File: src/rtl/softreg_seq_pkg.sv
// rtl/softreg_seq_pkg.sv - shared types and widths for the softreg config sequencer
package softreg_seq_pkg;

    localparam int unsigned SOFTREG_ADDR_W = 32;
    localparam int unsigned SOFTREG_DATA_W = 64;

    typedef enum logic [2:0] {
        S_IDLE      = 3'd0,
        S_WRITE     = 3'd1,
        S_POLL_REQ  = 3'd2,
        S_POLL_WAIT = 3'd3,
        S_GAP       = 3'd4,
        S_DONE      = 3'd5
    } seq_state_e;

    function automatic int unsigned max_u(input int unsigned a, input int unsigned b);
        return (a > b) ? a : b;
    endfunction

endpackage

File: src/rtl/softreg_seq_timer.sv
// rtl/softreg_seq_timer.sv - loadable down-counter with expiry flag
//
// Ports:
//   clk_i, rst_ni   clock, asynchronous active-low reset
//   load_i          load load_val_i (takes priority over counting)
//   load_val_i      number of counting cycles until expiry
//   count_i         decrement enable for this cycle
//   expire_o        high in the last counting cycle of a loaded interval
module softreg_seq_timer #(
    parameter int unsigned W = 8
) (
    input  logic         clk_i,
    input  logic         rst_ni,
    input  logic         load_i,
    input  logic [W-1:0] load_val_i,
    input  logic         count_i,
    output logic         expire_o
);

    logic [W-1:0] cnt_q, cnt_d;

    always_comb begin
        cnt_d = cnt_q;
        if (load_i) begin
            cnt_d = load_val_i;
        end else if (count_i && (cnt_q != '0)) begin
            cnt_d = cnt_q - 1'b1;
        end
    end

    always_ff @(posedge clk_i or negedge rst_ni) begin
        if (!rst_ni) begin
            cnt_q <= '0;
        end else begin
            cnt_q <= cnt_d;
        end
    end

    // A load of N expires in the Nth counting cycle after the load edge.
    assign expire_o = count_i && (cnt_q <= W'(1));

endmodule

File: src/rtl/softreg_cfg_seq.sv
// rtl/softreg_cfg_seq.sv - issues a table of softreg config writes, then polls a status register
//
// Build option: define SOFTREG_SEQ_TIMEOUT_EN to enable the poll timeout.
//
// Ports:
//   clk, rst                      clock, asynchronous active-low reset
//   start                         one-cycle run request (accepted in IDLE/DONE)
//   cfg_addr_flat, cfg_data_flat  write table, entry i at [32i+:32] / [64i+:64]
//   poll_addr                     status register read for completion
//   softreg_req_*                 registered request bus (one-cycle pulses)
//   softreg_resp_valid/_data      read response
//   busy, done, result, timeout   run status
module softreg_cfg_seq
    import softreg_seq_pkg::*;
#(
    parameter int unsigned NUM_WRITES     = 7,
    parameter int unsigned POLL_GAP       = 16,
    parameter int unsigned RETRY_ON_ZERO  = 0,
    parameter int unsigned TIMEOUT_CYCLES = 1000000
) (
    input  logic                                                   clk,
    input  logic                                                   rst,
    input  logic                                                   start,
    input  logic [((NUM_WRITES > 0) ? NUM_WRITES : 1)*SOFTREG_ADDR_W-1:0] cfg_addr_flat,
    input  logic [((NUM_WRITES > 0) ? NUM_WRITES : 1)*SOFTREG_DATA_W-1:0] cfg_data_flat,
    input  logic [SOFTREG_ADDR_W-1:0]                              poll_addr,
    output logic                                                   softreg_req_valid,
    output logic                                                   softreg_req_isWrite,
    output logic [SOFTREG_ADDR_W-1:0]                              softreg_req_addr,
    output logic [SOFTREG_DATA_W-1:0]                              softreg_req_data,
    input  logic                                                   softreg_resp_valid,
    input  logic [SOFTREG_DATA_W-1:0]                              softreg_resp_data,
    output logic                                                   busy,
    output logic                                                   done,
    output logic [SOFTREG_DATA_W-1:0]                              result,
    output logic                                                   timeout
);

    localparam int unsigned NW_EFF   = (NUM_WRITES > 0) ? NUM_WRITES : 1;
    localparam int unsigned IDX_W    = $clog2(NW_EFF + 1);
    localparam logic [IDX_W-1:0] LAST_IDX = IDX_W'(NW_EFF - 1);
    localparam int unsigned CNT_W    = $clog2(max_u(POLL_GAP, TIMEOUT_CYCLES) + 1);

`ifdef SOFTREG_SEQ_TIMEOUT_EN
    localparam bit TIMEOUT_EN = 1'b1;
`else
    localparam bit TIMEOUT_EN = 1'b0;
`endif

    seq_state_e                state_q, state_d;
    logic [IDX_W-1:0]          idx_q, idx_d, wr_idx;
    logic                      req_valid_q, req_valid_d;
    logic                      req_write_q, req_write_d;
    logic [SOFTREG_ADDR_W-1:0] req_addr_q, req_addr_d;
    logic [SOFTREG_DATA_W-1:0] req_data_q, req_data_d;
    logic                      done_q, done_d;
    logic                      timeout_q, timeout_d;
    logic [SOFTREG_DATA_W-1:0] result_q, result_d;
    logic [SOFTREG_ADDR_W-1:0] wr_addr;
    logic [SOFTREG_DATA_W-1:0] wr_data;
    logic                      polling;
    logic                      gap_load, gap_expire;
    logic                      to_load, to_expire_raw, to_expire;

    // Request registers are loaded one edge ahead, so the entry presented next
    // is the one after the current index while writing, else entry 0.
    assign wr_idx  = (state_q == S_WRITE) ? (idx_q + 1'b1) : '0;
    assign wr_addr = cfg_addr_flat[wr_idx*SOFTREG_ADDR_W +: SOFTREG_ADDR_W];
    assign wr_data = cfg_data_flat[wr_idx*SOFTREG_DATA_W +: SOFTREG_DATA_W];

    assign polling = (state_q == S_POLL_REQ) || (state_q == S_POLL_WAIT) || (state_q == S_GAP);

    softreg_seq_timer #(.W(CNT_W)) u_gap_timer (
        .clk_i      (clk),
        .rst_ni     (rst),
        .load_i     (gap_load),
        .load_val_i (CNT_W'(POLL_GAP)),
        .count_i    (state_q == S_GAP),
        .expire_o   (gap_expire)
    );

    // Loaded only when the first poll of a run is issued; re-polls after a
    // gap keep counting from that point.
    softreg_seq_timer #(.W(CNT_W)) u_timeout_timer (
        .clk_i      (clk),
        .rst_ni     (rst),
        .load_i     (to_load),
        .load_val_i (CNT_W'(TIMEOUT_CYCLES)),
        .count_i    (polling),
        .expire_o   (to_expire_raw)
    );

    assign to_expire = TIMEOUT_EN && to_expire_raw;

    always_comb begin
        state_d     = state_q;
        idx_d       = idx_q;
        req_valid_d = 1'b0;
        req_write_d = 1'b0;
        req_addr_d  = '0;
        req_data_d  = '0;
        done_d      = done_q;
        result_d    = result_q;
        timeout_d   = timeout_q;
        gap_load    = 1'b0;
        to_load     = 1'b0;

        case (state_q)
            S_IDLE, S_DONE: begin
                if (start) begin
                    done_d    = 1'b0;
                    result_d  = '0;
                    timeout_d = 1'b0;
                    idx_d     = '0;
                    req_valid_d = 1'b1;
                    if (NUM_WRITES == 0) begin
                        state_d    = S_POLL_REQ;
                        req_addr_d = poll_addr;
                        to_load    = 1'b1;
                    end else begin
                        state_d     = S_WRITE;
                        req_write_d = 1'b1;
                        req_addr_d  = wr_addr;
                        req_data_d  = wr_data;
                    end
                end
            end

            S_WRITE: begin
                req_valid_d = 1'b1;
                if (idx_q == LAST_IDX) begin
                    state_d    = S_POLL_REQ;
                    req_addr_d = poll_addr;
                    to_load    = 1'b1;
                end else begin
                    idx_d       = idx_q + 1'b1;
                    req_write_d = 1'b1;
                    req_addr_d  = wr_addr;
                    req_data_d  = wr_data;
                end
            end

            S_POLL_REQ: begin
                if (to_expire) begin
                    state_d   = S_DONE;
                    done_d    = 1'b1;
                    result_d  = '0;
                    timeout_d = 1'b1;
                end else begin
                    state_d = S_POLL_WAIT;
                end
            end

            S_POLL_WAIT: begin
                // A response in the expiry cycle wins over the timeout.
                if (softreg_resp_valid) begin
                    if ((RETRY_ON_ZERO != 0) && (softreg_resp_data == '0)) begin
                        state_d  = S_GAP;
                        gap_load = 1'b1;
                    end else begin
                        state_d  = S_DONE;
                        done_d   = 1'b1;
                        result_d = softreg_resp_data;
                    end
                end else if (to_expire) begin
                    state_d   = S_DONE;
                    done_d    = 1'b1;
                    result_d  = '0;
                    timeout_d = 1'b1;
                end
            end

            S_GAP: begin
                if (to_expire) begin
                    state_d   = S_DONE;
                    done_d    = 1'b1;
                    result_d  = '0;
                    timeout_d = 1'b1;
                end else if (gap_expire) begin
                    state_d     = S_POLL_REQ;
                    req_valid_d = 1'b1;
                    req_addr_d  = poll_addr;
                end
            end

            default: begin
                state_d = S_IDLE;
            end
        endcase
    end

    always_ff @(posedge clk or negedge rst) begin
        if (!rst) begin
            state_q     <= S_IDLE;
            idx_q       <= '0;
            req_valid_q <= 1'b0;
            req_write_q <= 1'b0;
            req_addr_q  <= '0;
            req_data_q  <= '0;
            done_q      <= 1'b0;
            result_q    <= '0;
            timeout_q   <= 1'b0;
        end else begin
            state_q     <= state_d;
            idx_q       <= idx_d;
            req_valid_q <= req_valid_d;
            req_write_q <= req_write_d;
            req_addr_q  <= req_addr_d;
            req_data_q  <= req_data_d;
            done_q      <= done_d;
            result_q    <= result_d;
            timeout_q   <= timeout_d;
        end
    end

    assign softreg_req_valid   = req_valid_q;
    assign softreg_req_isWrite = req_write_q;
    assign softreg_req_addr    = req_addr_q;
    assign softreg_req_data    = req_data_q;
    assign busy    = (state_q == S_WRITE) || polling;
    assign done    = done_q;
    assign result  = result_q;
    assign timeout = timeout_q;

endmodule

File: config.mk
export PLATFORM = ihp-sg13g2
export DESIGN_NAME = softreg_cfg_seq
export DESIGN_NICKNAME = d
export VERILOG_FILES = /design/src/rtl/softreg_seq_pkg.sv /design/src/rtl/softreg_seq_timer.sv /design/src/rtl/softreg_cfg_seq.sv
export SDC_FILE = /design/constraint.sdc
export NUM_CORES = 1
export LEC_CHECK = 0
export BUFFER_PORTS_ARGS = -buffer_cell sg13g2_buf_2
export CAP_MARGIN = 20
export CORE_AREA = 25 25 299 302
export CTS_BUF_LIST = sg13g2_buf_4 sg13g2_buf_8
export DETAILED_ROUTE_END_ITERATION = 10
export DIE_AREA = 0 0 324 327
export SLEW_MARGIN = 20
export SYNTH_ARGS = -nofsm -noshare
export SYNTH_HDL_FRONTEND = slang
export SYNTH_SLANG_ARGS = --single-unit
File: constraint.sdc
create_clock -name clk -period 1.8 [get_ports clk]
set_input_delay 0.45 -clock clk [delete_from_list [all_inputs] [get_ports clk]]
set_output_delay 0.45 -clock clk [all_outputs]
set_load 0.02 [all_outputs]
==> results of run 1 <==
[cell usage after synthesis, drive strengths merged]
master  instances
o21ai         247
buf           199
dfrbpq        189
nand2         176
mux2          130
nor2          104
a22oi          96
nand2b         90
a21oi          85
nor4           83
nand3b         69
nand4          69
and2           65
a221oi         31
inv            24
nand3          20
nor3           19
or3            16
a21o            6
xnor2           5
xor2            4
nor2b           3
or2             2
and3            1
and4            1
or4             1
tielo           1
[placed cells by master (no fill, tap or decap), types with 3 or more instances in the layout]
master,n
nor3_2,8
or3_1,16
xnor2_1,5
a21oi_1,85
buf_2,965
buf_1,279
buf_4,10
nand2b_1,88
xor2_1,4
a22oi_1,96
dfrbpq_1,189
nand2_1,173
nand2_2,3
buf_8,55
mux2_1,130
o21ai_1,247
a221oi_1,31
a21o_1,6
nand4_1,69
and2_1,65
nor3_1,11
nor2_1,101
nor4_1,81
nand3b_1,69
nor2_2,3
inv_1,25
nand3_1,20
[sequential cells by signal, indices dropped and copies added (netlist names)]
| register | flops |
|---|---|
| state_q | 3 |
| u_gap_timer.cnt_q | 20 |
| idx_q | 3 |
| softreg_req_addr | 32 |
| softreg_req_data | 64 |
| softreg_req_valid | 1 |
| done | 1 |
| result | 64 |
| softreg_req_isWrite | 1 |
[cells by family after synthesis]
family | count (synthesis) | share of synthesized area, %
simple gates | 719 | 26.9
xor+xnor | 9 | 0.523
flops | 189 | 37.1
other cells | 1 | 0.0291
mux | 130 | 9.45
compound gates | 465 | 18.3
buf+inv | 223 | 7.64
[timing repair]
action                                  4_1_cts  5_1_grt
endpoints found under the setup margin        0        4
hold endpoints to repair                      0        0
resized for setup                             0        4
[metrics by stage]
stage          instance area (um^2)  total power [mW]  instances  utilization [%]
6_report                      35500              26.2       2850             47.7
5_1_grt                       35500              27.7       2850             47.7
4_1_cts                       35500              26.0       2850             47.7
3_5_place_dp                  34300              22.7       2798             46.1
3_3_place_gp                  34300              22.4       2798             46.1
2_1_floorplan                 25000              17.2       1736                -
[worst min path at each step]
stage	slack, ps	startpoint	endpoint	cells after the start
6_report	290	softreg_resp_data[28]	result[28]$_DFFE_PN0P_	3
5_1_grt	240	softreg_resp_data[28]	result[28]$_DFFE_PN0P_	3
4_1_cts	250	softreg_resp_data[28]	result[28]$_DFFE_PN0P_	3
3_5_place_dp	280	result[58]$_DFFE_PN0P_	result[58]$_DFFE_PN0P_	2
3_3_place_gp	280	result[1]$_DFFE_PN0P_	result[1]$_DFFE_PN0P_	2
2_1_floorplan	270	u_gap_timer.cnt_q[14]$_DFFE_PN0P_	u_gap_timer.cnt_q[14]$_DFFE_PN0P_	2
[worst reg2reg max path, stage by stage, from the launching register on]
cell	delay (ps)
dfrbpq_1	290
buf_2	190
buf_1	180
buf_1	220
buf_1	200
and2_1	130
a21oi_1	50
nand3b_1	70
nand4_1	120
o21ai_1	110
[metal layers]
layer,routed length (um),vias up,global-route usage [%]
Metal1,-,8633,-
Metal2,56300,8722,31.8
Metal3,57300,838,24.3
Metal4,5800,46,0.625
Metal5,757,-,0.258
[power by group through the flow]
stage	Sequential [mW]	Combinational, mW	Clock [mW]
finish	8.49	14.4	3.27
floorplan	9.20	8.02	0
CTS	8.48	14.2	3.30
detailed placement	8.53	14.1	0
global route	8.58	15.6	3.49
global placement	8.51	13.9	0
[layout make-up]
cell class / count / area, um^2 / share of cell area [%]
inverter: 24 / 134 / 0.378
clock inverter: 3 / 16.3 / 0.0460
sequential: 189 / 9260 / 26.1
timing repair buffer: 1261 / 11100 / 31.3
tie: 1 / 7.26 / 0.0205
clock buffer: 49 / 1160 / 3.26
multi-input combinational: 1323 / 13800 / 38.9
==> metrics.cfg, run 1 <==
[synthesis]
synth_fp_nets=2508
synthCells=1736
netlist_area_um2=25000
synth_warnings=1
yosys.cell_types.count=38
syn_avg_cell_area_um2=14.4
synth_top_area_cell=dfrbpq_1
synth-seq-area-share_pct=37.1
ys_ff_latch=189
synth_top_area_share_pct=37.1
synth_area_leaders=dfrbpq_1 (37%), mux2_1 (9.4%), o21ai_1 (9.0%)

[status]
status=finished, violations left
violations=fanout limit

[worst_setup_path]
cp_top_family=buffers and inverters
crit_buf_inv=4
reg2reg_depth=9
crit_path_max_fanout=8
critical_path_depth=9
endpoint_kind=flop
critPathLaunchType=flop
r2r_start=idx_q[0]$_DFFE_PN0P_
critPathKind=reg -> reg
worstPathArrival_ps=1870
crit_required_ps=1950
cp_slowest_cell=dfrbpq_1
cp-endpoint=softreg_req_data[63]$_DFF_PN0_
r2r_setup_slack_ps=80
crit_path_frequent_cell=buf_1
path_cells=buf_2, buf_1, buf_1, buf_1, and2_1, a21oi_1, nand3b_1, nand4_1, o21ai_1
cp-startpoint=idx_q[0]$_DFFE_PN0P_
critPathMaxStageDelay_ps=290
reg2reg_to=softreg_req_data[63]$_DFF_PN0_

[timing]
whs_ps=289
finalWorstPathRequiredPeriod_ps=1720
layout_setup_ws_ps=79.5
finalHoldViolations=0
tightest_slew_ps=331
setup_viol=0
rsz0062_at_grt=no
maxSlewViolCount=0
setup_tns_ps=0
drv_fanout=1
relSlewSlack_pct=86.8
clock_skew_ps=7.69
fmax_mhz=581
period_share_pct=95.6

[routing]
wl_per_cell_um=42.2
drt-total-wl_um=120000
drt_first_pass_iters=5
ant_nets=0
via_per_inst=6.40
drc=0
drt_iter0_drc=1417
dr_total_vias=18239

[placed_design]
dpl_worst_slack_ps=139
dp_hpwl_um=107000
port_buffers=935
place_congestion=0.715

[power]
switching_share_pct=39.9
internal_power_mw=15.7
pwr-share-seq_pct=32.4
powerDensity_nw_per_um2=738
share_comb_of_total_power_pct=55.1
p_leak_nw=2640
vdd_drop_max_uv=24400
p_clk_share_pct=12.5
p_switching_mw=10.4

[global_routing]
grt_max_degree=17
grt_usage_pct=14.1
antenna_found_initial=0
grt_pass1_wl_um=162000
grt_overflow_total=0
first_global_vias=18428

[hold_path]
hold_path_class=in -> reg

[clock_network]
clockBufferDepth=3
clkLatencyLatePin_ps=320
cts_setup_buffers=0
cts.sinks=189
cts_root_buf=buf_8
htree_levels=5
cts_buffers=49
clk_pin_slew_worst_paths_ps=30
cts_tree=built
hold_buffers=0

[die]
die_h_um=327
core_um2=74300
rows=72
num_tap_cells=0
io_pins=937
start_util_pct=33.6
fp.dieArea_um2=106000
die_x_um=324

[finish]
syn2layout_area_growth_pct=42.1
n_fill_cell=4555
final_nets=3621
n_antenna_cell=0
drive_above_1_share_pct=36.9

[run]
drv_cap=0

Note: power is estimated with default switching activity, not from simulation.
==> inputs of run 2 (changes only) <==
--- a/config.mk
+++ b/config.mk
@@ -7,10 +7,11 @@
 export LEC_CHECK = 0
 export BUFFER_PORTS_ARGS = -buffer_cell sg13g2_buf_2
 export CAP_MARGIN = 20
-export CORE_AREA = 25 25 299 302
+export CORE_AREA = 24 24 298 301
 export CTS_BUF_LIST = sg13g2_buf_4 sg13g2_buf_8
+export CTS_CLUSTER_DIAMETER = 150
 export DETAILED_ROUTE_END_ITERATION = 10
-export DIE_AREA = 0 0 324 327
+export DIE_AREA = 0 0 322 325
 export SLEW_MARGIN = 20
 export SYNTH_ARGS = -nofsm -noshare
 export SYNTH_HDL_FRONTEND = slang
==> run 2 against run 1 <==
- the flow still finishes with violations (fanout limit)
- sequential share of layout area down 0.16 points
- critical path depth down 1
- non-clock buffer count up 17
- worst setup slack better by 97 ps
- count of clock-buffer cells in the layout unchanged
- utilization up 0.20 points
==> metrics.cfg, run 2 (synthesized netlist as in run 1, its figures left out) <==
[routing]
dr_total_vias=18137
drt_iter0_drc=1232
via_per_inst=6.32
drt-total-wl_um=120000
ant_nets=0
drt_first_pass_iters=6
wl_per_cell_um=42.0
drc=0

[clock_network]
htree_levels=5
cts_setup_buffers=0
cts.sinks=189
clk_pin_slew_worst_paths_ps=30
clockBufferDepth=3
clkLatencyLatePin_ps=320
cts_tree=built
cts_buffers=49
cts_root_buf=buf_8

[worst_setup_path]
worstPathArrival_ps=1830
crit_required_ps=2000
crit_path_max_fanout=8
critPathLaunchType=flop
endpoint_kind=flop
r2r_setup_slack_ps=180
critPathKind=reg -> reg

[timing]
maxSlewViolCount=0
clock_skew_ps=14.6
setup_tns_ps=0
drv_fanout=1
rsz0062_at_grt=no
whs_ps=288
tightest_slew_ps=462
fmax_mhz=616
setup_viol=0
relSlewSlack_pct=81.6
finalWorstPathRequiredPeriod_ps=1620
finalHoldViolations=0
period_share_pct=90.2

[power]
p_total_mw=26.5
vdd_drop_max_uv=13800
p_leak_nw=2650
powerDensity_nw_per_um2=742

[die]
rows=72
io_pins=937
die_x_um=322
fp.dieArea_um2=105000
die_h_um=325
start_util_pct=33.5
core_um2=74500
num_tap_cells=0

[global_routing]
antenna_found_initial=1
grt_max_degree=17
grt_usage_pct=14.3
grt_pass1_wl_um=162000
first_global_vias=18585
grt_overflow_total=0

[status]
violations=fanout limit
status=finished, violations left

[placed_design]
port_buffers=935
place_congestion=0.711
dp_hpwl_um=106000

[finish]
final_cell_mix=buf_2 (973), buf_1 (283), o21ai_1 (247)
drive_above_1_share_pct=37.1
n_fill_cell=4549
layout_commonest_cell=buf_2
syn2layout_area_growth_pct=43.0
final_nets=3638

[run]
drv_cap=0

[hold_path]
hold_path_class=in -> reg

[run 2: power by group]
part,internal [mW],switching (mW)
Clock,2.00,1.28
Sequential,8.07,0.429
Combinational,5.77,8.93
Total,15.8,10.6
[run 2: per-stage QoR]
stage	cell area, um^2	utilization [%]	worst slack (ps)	std cells
2_1_floorplan	25000	-	548	1736
3_3_place_gp	34500	46.3	157	2812
3_5_place_dp	34500	46.4	154	2815
4_1_cts	35700	47.9	53.4	2867
5_1_grt	35700	47.9	3.70	2868
6_report	35700	47.9	177	2868
[run 2: critical path, stage by stage (launching register included)]
cell and delay [ps]:
dfrbpq_1 270, nand2b_1 100, nor2_1 260, buf_2 200, buf_2 140, buf_1 180
a221oi_1 130, or3_1 180, nand3_1 50
[run 2: timing repair]
item,4_1_cts,5_1_grt
hold buffers,0,0
setup endpoints to repair,0,12
gates resized for setup,0,4
[run 2: final timing paths]
check	startpoint	end	cells past startpoint
worst min-delay path	poll_addr[7]	softreg_req_addr[7]$_DFF_PN0_	3
max in group asynchronous	rst	u_gap_timer.cnt_q[4]$_DFFE_PN0P_	4
worst max-delay path	state_q[0]$_DFFE_PN0P_	softreg_req_addr[16]$_DFF_PN0_	8
min in group asynchronous	rst	result[19]$_DFFE_PN0P_	1
worst max register to register	state_q[0]$_DFFE_PN0P_	softreg_req_addr[16]$_DFF_PN0_	8
worst min register to register	result[47]$_DFFE_PN0P_	result[47]$_DFFE_PN0P_	2
[run 2: cell type report]
class	instances	area, um^2	share of cell area, %
multi-input combinational	1323	13800	38.6
timing repair buffer	1278	11300	31.7
sequential	189	9260	25.9
clock buffer	49	1160	3.24
inverter	24	132	0.371
clock inverter	3	16.3	0.0457
tie	1	7.26	0.0203
antenna	1	5.44	0.0152
[run 2: layer usage]
metal	track usage, %	vias to the layer above	routed length [um]
Metal5	0.259	-	824
Metal4	0.870	40	5950
Metal1	-	8662	-
Metal2	31.7	8646	55600
Metal3	25.0	789	58000
==> inputs of run 3 (changes only) <==
--- a/config.mk
+++ b/config.mk
@@ -5,13 +5,15 @@
 export SDC_FILE = /design/constraint.sdc
 export NUM_CORES = 1
 export LEC_CHECK = 0
+export ABC_AREA = 1
 export BUFFER_PORTS_ARGS = -buffer_cell sg13g2_buf_2
 export CAP_MARGIN = 20
-export CORE_AREA = 24 24 298 301
+export CORE_AREA = 24 24 296 299
 export CTS_BUF_LIST = sg13g2_buf_4 sg13g2_buf_8
 export CTS_CLUSTER_DIAMETER = 150
 export DETAILED_ROUTE_END_ITERATION = 10
-export DIE_AREA = 0 0 322 325
+export DIE_AREA = 0 0 320 323
+export PLACE_DENSITY = 0.66
 export SLEW_MARGIN = 20
 export SYNTH_ARGS = -nofsm -noshare
 export SYNTH_HDL_FRONTEND = slang
==> run 3 against run 2 <==
- the flow still finishes with violations (fanout limit)
- largest power group unchanged
- maximum frequency down 0.87%
- via count up 2.2%
- sequential cell count unchanged
- combinational power down 20%
- register-to-register slack about the same
- sequential share of layout area down 0.44 points
- power down 12%
- worst setup slack worse by 14 ps
==> metrics.cfg, run 3 <==
[timing]
period_share_pct=91.0
fmax_mhz=611
relSlewSlack_pct=88.6
finalWorstPathRequiredPeriod_ps=1640
maxSlewViolCount=0
setup_tns_ps=0
rsz0062_at_grt=no
clock_skew_ps=17.5
setup_viol=0
finalHoldViolations=0
drv_fanout=1
tightest_slew_ps=286

[power]
p_total_mw=23.4
vdd_drop_max_uv=26400
p_leak_nw=2550
powerDensity_nw_per_um2=645

[routing]
wl_metal4_um=6100
ant_nets=0
drt_first_pass_iters=5
top_layer=Metal5
route.metal3.wl_um=58500
drt-total-wl_um=118000
drc=0
drt_iter0_drc=1380
dr_total_vias=18527
wl_metal2_um=52800
via_per_inst=5.72
wl_per_cell_um=36.3

[clock_network]
cts_root_buf=buf_8
cts_resized=0
cts_buffers=49
clockBufferDepth=3
clk_pin_slew_worst_paths_ps=30
cts_tree=built
clkLatencyLatePin_ps=330
cts.sinks=189
htree_levels=5

[global_routing]
grt_overflow_total=0
antenna_found_initial=0
grt_max_degree=17
grt_pass1_wl_um=159000
first_global_vias=19011
grt_usage_pct=14.3

[die]
num_tap_cells=0
die_h_um=323
rows=72
fp.dieArea_um2=103000
start_util_pct=36.1
core_um2=73900
die_x_um=320
io_pins=937

[synthesis]
yosys.cell_types.count=30
ys_ff_latch=189
synth_warnings=1
synth_area_leaders=dfrbpq_1 (35%), nand2_1 (11%), nand2b_1 (9.7%)
synth_fp_nets=2871
netlist_area_um2=26700
synth_commonest_cells=nand2_1 (388), nand2b_1 (286), o21ai_1 (268)
synth-seq-area-share_pct=34.7
synthCells=2099
synth_top_area_share_pct=34.7
synth_top_area_cell=dfrbpq_1
ys.flop_type=dfrbpq_1
syn_avg_cell_area_um2=12.7
yosysMostFrequentCell=nand2_1

[finish]
drive_above_1_share_pct=35.0
seq_area_um2=9260
fin_util_pct=49.1
stdcell_count=3240
layout_commonest_cell=buf_2
multi_input_area_um2=13200
n_fill_cell=4651
stdcell_area_um2=36300
final_cell_mix=buf_2 (968), nand2_1 (388), nand2b_1 (286)
n_antenna_cell=0
final_nets=4011
syn2layout_area_growth_pct=36.0

[worst_setup_path]
critPathKind=reg -> reg
crit_required_ps=1990
r2r_setup_slack_ps=160
reg2reg_to=softreg_req_data[61]$_DFF_PN0_
r2r_start=state_q[2]$_DFFE_PN0P_
reg2reg_depth=10
worstPathArrival_ps=1830
endpoint_kind=flop
critPathLaunchType=flop
crit_path_max_fanout=8

[placed_design]
placed_area_um2=35100
dp_hpwl_um=104000
port_buffers=935
place_congestion=0.690
dp_cells=3180

[run]
drv_cap=0

[hold_path]
hold_path_class=reg -> reg
timing.hold.worst_path_depth=2
min_to=u_gap_timer.cnt_q[19]$_DFFE_PN0P_
hold_start=u_gap_timer.cnt_q[19]$_DFFE_PN0P_

[status]
status=finished, violations left
violations=fanout limit

==> run 3: cell count changes after synthesis, moves of 70 or more <==
cell / previous run / this run
inv_1: 23 / 266
nor4_1: 81 / 0
nand3_1: 20 / 139
buf_1: 116 / 9
nand2_2: 3 / 73
nand2b_1: 89 / 286
nand2_1: 173 / 388
mux2_1: 130 / 0
==> run 3: cell families after synthesis <==
| family | Yosys count | share of synthesized area [%] |
|---|---|---|
| AOI/OAI and AO/OA | 528 | 19.2 |
| and+or+nand+nor | 939 | 29.7 |
| xor gates and xnor gates | 7 | 0.380 |
| buffers and inverters | 435 | 16.0 |
| DFF | 189 | 34.7 |
| other | 1 | 0.0272 |
==> run 3: worst max path at each step <==
| stage | depth (start not counted) | to | from | slack [ps] |
|---|---|---|---|---|
| floorplan | 12 | softreg_req_data[3]$_DFF_PN0_ | state_q[0]$_DFFE_PN0P_ | 610 |
| global placement | 11 | softreg_req_addr[14]$_DFF_PN0_ | state_q[0]$_DFFE_PN0P_ | 80 |
| detailed placement | 10 | softreg_req_data[59]$_DFF_PN0_ | state_q[0]$_DFFE_PN0P_ | 60 |
| CTS | 10 | softreg_req_data[59]$_DFF_PN0_ | state_q[0]$_DFFE_PN0P_ | 60 |
| global route | 11 | softreg_req_addr[12]$_DFF_PN0_ | state_q[2]$_DFFE_PN0P_ | 10 |
| finish | 10 | softreg_req_data[61]$_DFF_PN0_ | state_q[2]$_DFFE_PN0P_ | 160 |
==> run 3: critical path, stage by stage (launching register included) <==
cell      delay (ps)
dfrbpq_1         210
inv_2             60
nand3_1          130
nor2_2           180
buf_8            140
buf_2            100
buf_1            170
buf_1            190
a21oi_1           70
a22oi_1          170
o21ai_1           90
==> run 3: final cells by class <==
type	count	share of cell area (%)
Clock buffer	49	3.18
Multi-Input combinational cell	1474	36.3
Tie cell	1	0.0200
Timing Repair Buffer	1251	30.8
Inverter	273	4.17
Sequential cell	189	25.5
Clock inverter	3	0.0450
==> run 3: what timing repair did <==
action | in CTS | in global routing
hold buffers | 0 | 0
setup buffers | 0 | 8
endpoints found under the hold margin | 0 | 0
endpoints found under the setup margin | 0 | 19
==> run 3: routing by layer <==
layer,global-route usage [%],up-vias
Metal1,-,9126
Metal2,31.0,8681
Metal3,25.6,710
Metal4,0.828,10
Metal5,0.116,-
==> run 3: report_power, final <==
part	switching, mW	total [mW]	internal [mW]
Clock	1.28	3.29	2.00
Combinational	7.29	11.7	4.41
Sequential	0.423	8.42	8.00
Total	9.00	23.4	14.4
==> run 3: through the flow <==
stage	hold slack [ps]	setup slack [ps]
global route	227	11.3
detailed placement	266	63.8
floorplan	249	609
finish	275	163
global placement	268	83.2
CTS	256	64.6
